===== src/rtl/shf_seq_d4c3_if.sv =====
// Handshake and shifter-facing bundle for the shift sequencer.
// slave = sequencer side, master = requester/consumer/shifter side.
interface shf_seq_d4c3_if #(
    parameter int CNT_W = 3
);
    logic             in_valid;
    logic             in_ready;
    logic [3:0]       in_d;
    logic [2:0]       in_op;
    logic [CNT_W-1:0] in_cnt;
    logic [3:0]       shf_d;
    logic [2:0]       shf_s;
    logic [3:0]       shf_y;
    logic             out_valid;
    logic             out_ready;
    logic [3:0]       out_q;
    logic             busy;

    modport slave (
        input  in_valid, in_d, in_op, in_cnt, shf_y, out_ready,
        output in_ready, shf_d, shf_s, out_valid, out_q, busy
    );

    modport master (
        output in_valid, in_d, in_op, in_cnt, shf_y, out_ready,
        input  in_ready, shf_d, shf_s, out_valid, out_q, busy
    );
endinterface


===== src/rtl/shf_seq_d4c3.sv =====
// Multi-cycle shift sequencer: feeds an external combinational 4-bit shifter
// from its accumulator and folds the result back once per cycle, cnt times.
module shf_seq_d4c3 #(
    parameter int CNT_W = 3
) (
    input  logic              clk,
    input  logic              rst_n,
    shf_seq_d4c3_if.slave     bus
);
    typedef enum logic [1:0] {
        IDLE = 2'd0,
        RUN  = 2'd1,
        DONE = 2'd2
    } state_t;

    state_t           state_q, state_d;
    logic [3:0]       acc_q, acc_d;
    logic [2:0]       op_q, op_d;
    logic [CNT_W-1:0] cnt_q, cnt_d;

    always_ff @(posedge clk) begin
        if (!rst_n) begin
            state_q <= IDLE;
            acc_q   <= 4'd0;
            op_q    <= 3'd0;
            cnt_q   <= '0;
        end else begin
            state_q <= state_d;
            acc_q   <= acc_d;
            op_q    <= op_d;
            cnt_q   <= cnt_d;
        end
    end

    always_comb begin
        state_d = state_q;
        acc_d   = acc_q;
        op_d    = op_q;
        cnt_d   = cnt_q;
        unique case (state_q)
            IDLE: begin
                if (bus.in_valid) begin
                    acc_d   = bus.in_d;
                    op_d    = bus.in_op;
                    cnt_d   = bus.in_cnt;
                    state_d = (bus.in_cnt == '0) ? DONE : RUN;
                end
            end
            RUN: begin
                // Exiting at cnt==1 keeps the decrement from ever wrapping.
                acc_d = bus.shf_y;
                cnt_d = cnt_q - CNT_W'(1);
                if (cnt_q == CNT_W'(1)) begin
                    state_d = DONE;
                end
            end
            DONE: begin
                if (bus.out_ready) begin
                    state_d = IDLE;
                end
            end
            default: begin
                state_d = IDLE;
            end
        endcase
    end

    assign bus.shf_d     = acc_q;
    assign bus.shf_s     = op_q;
    assign bus.out_q     = acc_q;
    assign bus.in_ready  = (state_q == IDLE);
    assign bus.out_valid = (state_q == DONE);
    assign bus.busy      = (state_q != IDLE);
endmodule

===== src/flat_wrapper.sv =====
// flat-port wrapper written by rule: the top's interface ports become plain ports
module shf_seq_d4c3_flat 
#(
    parameter int CNT_W = 3
)
  (clk, rst_n, bus_in_valid, bus_in_d, bus_in_op, bus_in_cnt, bus_shf_y, bus_out_ready, bus_in_ready, bus_shf_d, bus_shf_s, bus_out_valid, bus_out_q, bus_busy);
  shf_seq_d4c3_if #(.CNT_W(CNT_W)) bus_i ();
  input  logic clk;
  input  logic rst_n;
  input wire logic [$bits(bus_i.in_valid)-1:0] bus_in_valid;
  input wire logic [$bits(bus_i.in_d)-1:0] bus_in_d;
  input wire logic [$bits(bus_i.in_op)-1:0] bus_in_op;
  input wire logic [$bits(bus_i.in_cnt)-1:0] bus_in_cnt;
  input wire logic [$bits(bus_i.shf_y)-1:0] bus_shf_y;
  input wire logic [$bits(bus_i.out_ready)-1:0] bus_out_ready;
  output wire logic [$bits(bus_i.in_ready)-1:0] bus_in_ready;
  output wire logic [$bits(bus_i.shf_d)-1:0] bus_shf_d;
  output wire logic [$bits(bus_i.shf_s)-1:0] bus_shf_s;
  output wire logic [$bits(bus_i.out_valid)-1:0] bus_out_valid;
  output wire logic [$bits(bus_i.out_q)-1:0] bus_out_q;
  output wire logic [$bits(bus_i.busy)-1:0] bus_busy;
  assign bus_i.in_valid = bus_in_valid;
  assign bus_i.in_d = bus_in_d;
  assign bus_i.in_op = bus_in_op;
  assign bus_i.in_cnt = bus_in_cnt;
  assign bus_i.shf_y = bus_shf_y;
  assign bus_i.out_ready = bus_out_ready;
  assign bus_in_ready = bus_i.in_ready;
  assign bus_shf_d = bus_i.shf_d;
  assign bus_shf_s = bus_i.shf_s;
  assign bus_out_valid = bus_i.out_valid;
  assign bus_out_q = bus_i.out_q;
  assign bus_busy = bus_i.busy;
  shf_seq_d4c3 #(.CNT_W(CNT_W)) u_core (.clk(clk), .rst_n(rst_n), .bus(bus_i));
endmodule

===== config.mk =====
export PLATFORM = asap7
export DESIGN_NAME = shf_seq_d4c3_flat
export DESIGN_NICKNAME = d
export VERILOG_FILES = /design/src/rtl/shf_seq_d4c3_if.sv /design/src/rtl/shf_seq_d4c3.sv /design/src/flat_wrapper.sv
export SDC_FILE = /design/constraint.sdc
export NUM_CORES = 1
export LEC_CHECK = 0
export BUFFER_PORTS_ARGS = -buffer_cell BUFx2_ASAP7_75t_R
export CAP_MARGIN = 20
export CORE_UTILIZATION = 52
export CORNER = BC
export CTS_CLUSTER_SIZE = 28
export DETAILED_ROUTE_END_ITERATION = 7
export MAX_ROUTING_LAYER = M5
export PLACE_DENSITY = 0.94
export SETUP_SLACK_MARGIN = 5.0
export SLEW_MARGIN = 20
export SYNTH_ARGS = -nofsm -noshare
export SYNTH_HDL_FRONTEND = slang
export SYNTH_SLANG_ARGS = --single-unit

===== constraint.sdc =====
# times in ps, capacitances in fF
create_clock -name clk -period 305 [get_ports clk]
set_input_delay 61 -clock clk [delete_from_list [all_inputs] [get_ports clk]]
set_output_delay 61 -clock clk [all_outputs]
set_load 2 [all_outputs]

---- Word level (Yosys, flattened, before mapping) ----
Index checks and enable logic that the tools add are counted.
storage, ports and cells
  register bits ........................... 12
  output and inout bits ................... 14
cells by class
  add/subtract/negate cells ............... 1
  multiplexer cells ....................... 9
  equality and inequality tests ........... 6
  reduce and logical (&&, ||, !) cells .... 7
operators by type and width
  kind                                                  number
  two-way mux 2 bit                                     4
  case mux 4 bit (2 select lines)                       1
  case mux 2 bit (3 select lines)                       1
  case mux 3 bit (2 select lines)                       1
  two-way mux 4 bit                                     1
  != test 2 bit (second input constant)                 2
  AND reduction 2 bit                                   2
  nonzero test 2 bit                                    2
  equality test 3 x 1 -> 1 bit (second input constant)  1
  zero test 3 bit                                       1
  two-way mux 3 bit                                     1
  AND reduction 3 bit                                   1
  subtractor 3 x 1 -> 3 bit (second input constant)     1
  equality test 2 x 1 -> 1 bit (second input constant)  1
  equality test 2 bit (second input constant)           1
  zero test 2 bit                                       1
  != test 2 x 1 -> 1 bit (second input constant)        1

---- Longest topological paths before layout ----
Gate-level depths: netlist of the first run.
  depth in word-level cells ............... 4
  mapped depth ............................ 6

---- Least setup slack after synthesis of the first run ----
No wires, ideal clock.
  kind .................................... register to register
  start point ............................. register u_core.state_q[1]
  end point ............................... register u_core.state_q[1]
  required time ........................... 289.7 ps
  arrival time ............................ 136.7 ps
  clock period less this slack ............ 152.0 ps
  setup time .............................. 15.3 ps
  stages on the path, launching flop included .. 5
  setup slack ............................. 153.0 ps
  cells stage by stage .................... DFFHQNx1 BUFx2 OA211x2 AOI21x1 AO32x2
between the ends
  longest elaborated chain between the ends .. 3
RTL lines
  element                                                                   RTL line            text
  start: declaration                                                        shf_seq_d4c3.sv:16  state_t state_q, state_d;
  start signal: assignment                                                  shf_seq_d4c3.sv:28  state_q <= state_d;
  equality test 2 x 1 -> 1 bit (tied with other cells)                      shf_seq_d4c3.sv:40  unique case (state_q)
  != test 2 x 1 -> 1 bit (no source line) or != test 2 bit (tied branches)  --
  AND reduction 3 bit (no source line)                                      --
Parallel ways exist; a longest one is shown, timed or not.
A chain may end at the register's enable or synchronous reset.

---- Worst setup path in the final report of the first run ----
  start point ............................. register u_core.state_q[1]
  end point ............................... output bus_out_valid
between the ends
  longest elaborated chain between the ends .. 1
RTL lines
  element              RTL line            text
  equality test 2 bit  shf_seq_d4c3.sv:72  assign bus.out_valid = (state_q == DONE);
  end: declaration     flat_wrapper.sv:19  output wire logic [$bits(bus_i.out_valid)-1:0] bus_out_valid;
Every way passes these cells.

==> metrics, run 1 <==
largest net degree at the start of global routing=15; internal cell power=~0.00014 W; average wire length per cell after detail routing=about 1.4 um; Post-DRT Antenna Nets=0; DIE AREA=42.24 sq um; Remaining Overflow, GRT=0; total global-route track usage=8.655%; data required time of the critical path=around 240 ps; Initial Utilization=55.03%; Tightest Hold Check Type=input port to register; peak fanout along the critical path=14; routed wire length=209 um; clock latency on the worst-skew pair=just over 30 ps; Static Leakage=~7.6 nW; synth-to-layout area growth=24.10%; critical path arrival=172 ps; Crit Path Category=register to output port; number of antenna cells inserted=0; final number of max-transition violations=0; cell taking the most area after synthesis=DFFHQNx1_ASAP7_75t_R; endpoint kind of the worst setup timing path=output port; DIE WIDTH=6.499 um; H-tree level count=1; clock slew at reported path FFs=17 ps; crit-path max cell delay=74 ps; length of routed M4 wiring=17 um; Critical Path Slowest Stage Cell=DFFHQNx1_ASAP7_75t_R; Slew @ Worst Pin=87.11 ps; area share of the largest cell type after synthesis=between 30% and 40%; detailed-route vias per instance=5.830; hold_buf cts=0; total half-perimeter wirelength after legalization and detailed placement=about 170 um; switching power total=0.00007512 W; post-synthesis register bit count=12; number of buffers added by the clock tree synthesis step=3; Routed M2 length=84 um; DRT iter0 DRCs=16; clock tree from TritonCTS=built; proportion of power drawn by flip-flops and latches=40.5%; result of the run=finished, final reports clean; clock root cell=BUFx2_ASAP7_75t_R; footprint of the flip-flops and latches=3.499 sq um; worst-path cell chain=INVx1, AND2x2, BUFx2; post-layout net count=between 100 and 150; post-CTS setup buffer count=0; share of final-layout standard cells stronger than drive strength 1=52.17%; dominant delay contributor by cell family on the critical path=flip-flops; GP Congestion=0.5688; Max Clk Rate=4286 MHz; proportion of power drawn by the clock network=19.2%; number of nets in the synthesized netlist=107; Period minus WS final=233.3 ps; detailed-route DRC error count=0; CTS-repair resized insts=0; setup_tns=0 ps; post-synthesis cell area=10.53 sq um; area of the core=between 15 and 20 sq um; number of failing hold endpoints at the final stage=0; post-layout instance area=~13 sq um; synthesized area per cell=0.1183 sq um; number of filler instances in the final layout=118; highest ir drop seen on vdd=4635 uV; routed wire length on M3=94 um; count of cell types in the netlist=20; number of port buffers=31; sum of buffers and inverters on the critical path=2; Detailed Routing Iterations Pass 1=2; total vias in the final route=857; setup repair after global routing missed its margin=no; final setup fails=0; Row Count=16; combinational cell fraction of total power=40.2%; synthesized instance count=89; Placement Cell Area=roughly 13 sq um; height of the die=6.499 um; Max-slew headroom=between 70% and 80%; I/O pin count=32; Max clock buf depth=2; worst slack on hold paths=49.60 ps; post-synthesis sequential area ratio=33.24%; cell types occupying the most area after synthesis=DFFHQNx1_ASAP7_75t_R 33%, OA211x2_ASAP7_75t_R 10%, AO21x1_ASAP7_75t_R 9.1%, NAND2x1_ASAP7_75t_R 7.5%, OA21x2_ASAP7_75t_R 6.8%; total power density per cell area=16640 nW/um^2; number of violations of the max-capacitance limit=0; via count of the first global-routing pass=884; uppermost layer routed=M5; Sinks on Clock Net=12; global-route wire length before repair=356 um; area used by multi-input combinational logic=between 5 and 6 sq um; switching power share of the total=34.55%; largest clock skew in the final design=1.578 ps; Warnings, synthesis=1; Tcrit/Tclk final=76.49%; crit start category=register
[worst reg2reg max path, stage delays in order (launching register included)]
cell                  delay [ps]
DFFHQNx1_ASAP7_75t_R          74
INVx1_ASAP7_75t_R             28
OR3x1_ASAP7_75t_R             25
AO21x1_ASAP7_75t_R            15
OA211x2_ASAP7_75t_R           27
[cell families after synthesis]
group / share of synthesized area, %
flip-flops: 33.24
buffers and inverters: 15.51
AO/OA/AOI/OAI: 30.47
AND/OR/NAND/NOR: 20.78
[per-layer routing]
layer  GRT usage (%)  vias up
M1                 -      349
M2             14.50      440
M3             12.54       54
M4             1.600       14
M5             3.996        0
M6                 -        0
M7                 -        -
[path summary, 6_finish.rpt]
check	startpoint	end	slack (ps)	depth (start not counted)
min reg2reg	u_core.bus.out_q[3]	u_core.bus.out_q[3]	57	2
max	u_core.state_q[1]	bus_out_valid	72	3
max reg2reg	u_core.state_q[1]	u_core.cnt_q[2]	135	4
min	bus_in_op[1]	u_core.bus.shf_s[1]	50	2
[synthesized netlist by cell type]
library cell	n
AND2x2_ASAP7_75t_R	4
BUFx6f_ASAP7_75t_R	2
INVx1_ASAP7_75t_R	11
OR3x1_ASAP7_75t_R	2
OA21x2_ASAP7_75t_R	7
OA211x2_ASAP7_75t_R	9
OR3x2_ASAP7_75t_R	1
NAND2x2_ASAP7_75t_R	1
AOI21x1_ASAP7_75t_R	2
INVx2_ASAP7_75t_R	1
DFFHQNx1_ASAP7_75t_R	12
BUFx12f_ASAP7_75t_R	1
INVx5_ASAP7_75t_R	1
AND3x1_ASAP7_75t_R	6
OAI21x1_ASAP7_75t_R	1
AND4x1_ASAP7_75t_R	1
AO32x2_ASAP7_75t_R	1
NAND2x1_ASAP7_75t_R	9
BUFx2_ASAP7_75t_R	6
AO21x1_ASAP7_75t_R	11
[metrics by stage]
stage	setup WS (ps)	utilization (%)	total power (W)	instances
after detailed placement	108.7	66.54	0.0001775	143
after global routing	64.81	68.29	0.0002252	147
after global placement	111.5	66.54	0.0001758	143
after floorplan	153.0	-	0.0001647	89
final	71.69	68.29	0.0002174	147
after CTS	72.36	68.29	0.0002177	147
[cells in the final DEF (no fill, tap or decap), drive strengths merged]
master	instances
AND4	1
OAI21	1
NAND2	10
AND2	4
BUF	35
AO32	1
DFFHQN	12
INV	13
AO21	11
OR3	3
OA211	9
AOI21	2
AND3	6
OA21	7
[registers in the layout, summed over array words and instances, names as in the netlist]
name	count
u_core.bus.shf_s	3
u_core.state_q	2
u_core.cnt_q	3
u_core.bus.out_q	4
[power groups by stage]
stage / Sequential (W) / Combinational [W] / Clock [W]
2_1_floorplan: 0.0000846 / 0.0000801 / 0
3_3_place_gp: 0.0000896 / 0.0000862 / 0
3_5_place_dp: 0.0000900 / 0.0000875 / 0
4_1_cts: 0.0000881 / 0.0000878 / 0.0000419
5_1_grt: 0.0000890 / 0.0000915 / 0.0000447
6_report: 0.0000881 / 0.0000875 / 0.0000418
[layout make-up]
type	instances	share of cell area [%]
Multi-Input combinational cell	55	41.29
Inverter	13	4.911
Timing Repair Buffer	31	17.30
Sequential cell	12	26.79
Clock buffer	4	2.567
Tap cell	32	7.143
No activity file was read; power rests on OpenSTA's default activity.
==> inputs of run 2 (changes only) <==
Settings changed: CORE_UTILIZATION 52 to 49, PLACE_DENSITY 0.94 to 0.9.
Clock period 305 ps to 220 ps, I/O delays scaled along.
==> run 2 against run 1 <==
Against the previous run:
- clock-buffer cell count unchanged
- combinational power is 42% higher
- sequential share of layout area fell by 0.18 points
- total power up 39%
- global-route usage fell by 1.1 points
- worst setup slack got worse by 41 ps
==> metrics, run 2 (synthesis gave the netlist of run 1 again) <==
most frequent cells in the layout=34 x BUFx2_ASAP7_75t_R, 12 x DFFHQNx1_ASAP7_75t_R, 11 x INVx1_ASAP7_75t_R, 11 x AO21x1_ASAP7_75t_R; GP Congestion=0.5352 (-5.9%); Routed M2 length=79 um (-6.0%); number of antenna cells inserted=0 (unchanged); worst slack on hold paths=32.54 ps (-17.06 ps); setup repair after global routing missed its margin=no; Static Leakage=7.739 nW (+1.7%); post-CTS setup buffer count=0 (unchanged); crit start category=register; peak fanout along the critical path=7 (-7); Max Clk Rate=roughly 5300 MHz; worst-path cell chain=NAND2x2, INVx2, BUFx2; total half-perimeter wirelength after legalization and detailed placement=165.9 um (-0.48%); Tightest Hold Check Type=input port to register; data required time of the critical path=176 ps (-68 ps); DIE WIDTH=6.634 um (+2.1%); clock tree from TritonCTS=built; non-filler cells in the finished layout=148 (+0.68%); Slew @ Worst Pin=68.39 ps (-18.73 ps); sum of buffers and inverters on the critical path=2 (unchanged); dominant delay contributor by cell family on the critical path=flip-flops; Detailed Routing Iterations Pass 1=3 (+1); critical path arrival=145 ps (-27 ps); number of violations of the max-capacitance limit=0 (unchanged); total power density per cell area=22930 nW/um^2 (+38%); average wire length per cell after detail routing=1.365 um (-4.0%); post-layout net count=135 (+0.75%); fin util=66.32% (-2.0 points); crit-path max cell delay=65 ps (-10 ps); final number of max-transition violations=0 (unchanged); number of failing hold endpoints at the final stage=0 (unchanged); most common library cell in the layout ignoring fill and taps=BUFx2_ASAP7_75t_R; synth-to-layout area growth=24.93%; detailed-route DRC error count=0 (unchanged); CTS-repair resized insts=0 (unchanged); clock latency on the worst-skew pair=30 ps (about the same); highest ir drop seen on vdd=6818 uV (+47%); Max clock buf depth=2 (unchanged); routed wire length=202 um (-3.3%); placed cells=144 (+0.70%); routed wire length on M3=89 um (-5.3%); number of filler instances in the final layout=118 (unchanged); total global-route track usage=7.506% (-1.1 points); Sinks on Clock Net=12 (unchanged); hold_buf cts=0 (unchanged); area of the core=19.83 sq um (+3.7%); Critical Path Slowest Stage Cell=DFFHQNx1_ASAP7_75t_R; number of port buffers=31 (unchanged); length of routed M4 wiring=23 um (+35%); height of the die=6.634 um (+2.1%); H-tree level count=1 (unchanged); final setup fails=0 (unchanged); Period minus WS final=189.1 ps; DRT iter0 DRCs=10 (-6); number of buffers added by the clock tree synthesis step=3 (unchanged); largest clock skew in the final design=1.911 ps (+0.3334 ps); Post-DRT Antenna Nets=0 (unchanged); Row Count=16 (unchanged); Place WS=59.52 ps (-49.22 ps); Initial Utilization=53.09% (-1.9 points); via count of the first global-routing pass=798 (-9.7%); Remaining Overflow, GRT=0 (unchanged); setup_tns=0 ps (unchanged); Max-slew headroom=78.63% (+5.9 points); detailed-route vias per instance=5.541 (-5.0%); DIE AREA=44.01 sq um (+4.2%); clock slew at reported path FFs=18 ps (about the same); result of the run=finished, final reports clean; share of final-layout standard cells stronger than drive strength 1=52.59% (+0.41 points); Crit Path Category=register to output port; min setup slack post-route=30.95 ps (-40.74 ps); global-route wire length before repair=329 um (-7.6%); clock root cell=BUFx2_ASAP7_75t_R; endpoint kind of the worst setup timing path=output port; flip-flop count of the largest register after layout=4 (unchanged); Tcrit/Tclk final=85.93%; total vias in the final route=820 (-4.3%); largest net degree at the start of global routing=13 (-2); I/O pin count=32 (unchanged)
-- run 2: metrics by stage --
stage                     instance area [sq um]  total power, W
after global routing                      13.15       0.0003113
after global placement                    12.82       0.0002447
after floorplan                           10.53       0.0002283
final                                     13.15       0.0003016
after CTS                                 13.15       0.0003025
after detailed placement                  12.82       0.0002464
-- run 2: worst paths after layout --
kind	startpoint	to	slack, ps	depth (start not counted)
worst min-delay path	bus_in_op[0]	u_core.bus.shf_s[0]	33	2
worst max register to register	u_core.state_q[0]	u_core.cnt_q[0]	64	4
worst min register to register	u_core.bus.out_q[0]	u_core.bus.out_q[0]	57	2
worst max-delay path	u_core.state_q[0]	bus_in_ready	31	3
-- run 2: per-layer routing --
| layer | track usage (%) | vias to the layer above | part of all wire, % |
|---|---|---|---|
| M6 | - | 0 | 0 |
| M3 | 11.38 | 42 | 44 |
| M1 | - | 351 | - |
| M4 | 2.745 | 15 | 11 |
| M7 | - | - | 0 |
| M2 | 12.04 | 412 | 39 |
| M5 | 2.008 | 0 | 5.0 |
-- run 2: layout make-up --
| cell class | instances | area [sq um] | share of cell area [%] |
|---|---|---|---|
| clock buffers | 4 | 0.3353 | 2.550 |
| inverters | 13 | 0.6415 | 4.878 |
| repair buffers | 32 | 2.347 | 17.85 |
| well taps | 32 | 0.9331 | 7.095 |
| multi-input cells | 55 | 5.395 | 41.02 |
| flip-flops and latches | 12 | 3.499 | 26.61 |
-- run 2: worst reg2reg max path, stage by stage (launching register included) --
cell and delay (ps):
DFFHQNx1_ASAP7_75t_R 67, INVx5_ASAP7_75t_R 16, OAI21x1_ASAP7_75t_R 32, AO21x1_ASAP7_75t_R 21, OA21x2_ASAP7_75t_R 15
-- run 2: report_power, final --
group	internal, W	total, W	switching [W]
logic	0.0000653	0.000124	0.0000582
clock network	0.0000293	0.0000586	0.0000294
registers	0.000103	0.000119	0.0000160
total	0.000198	0.000302	0.000104
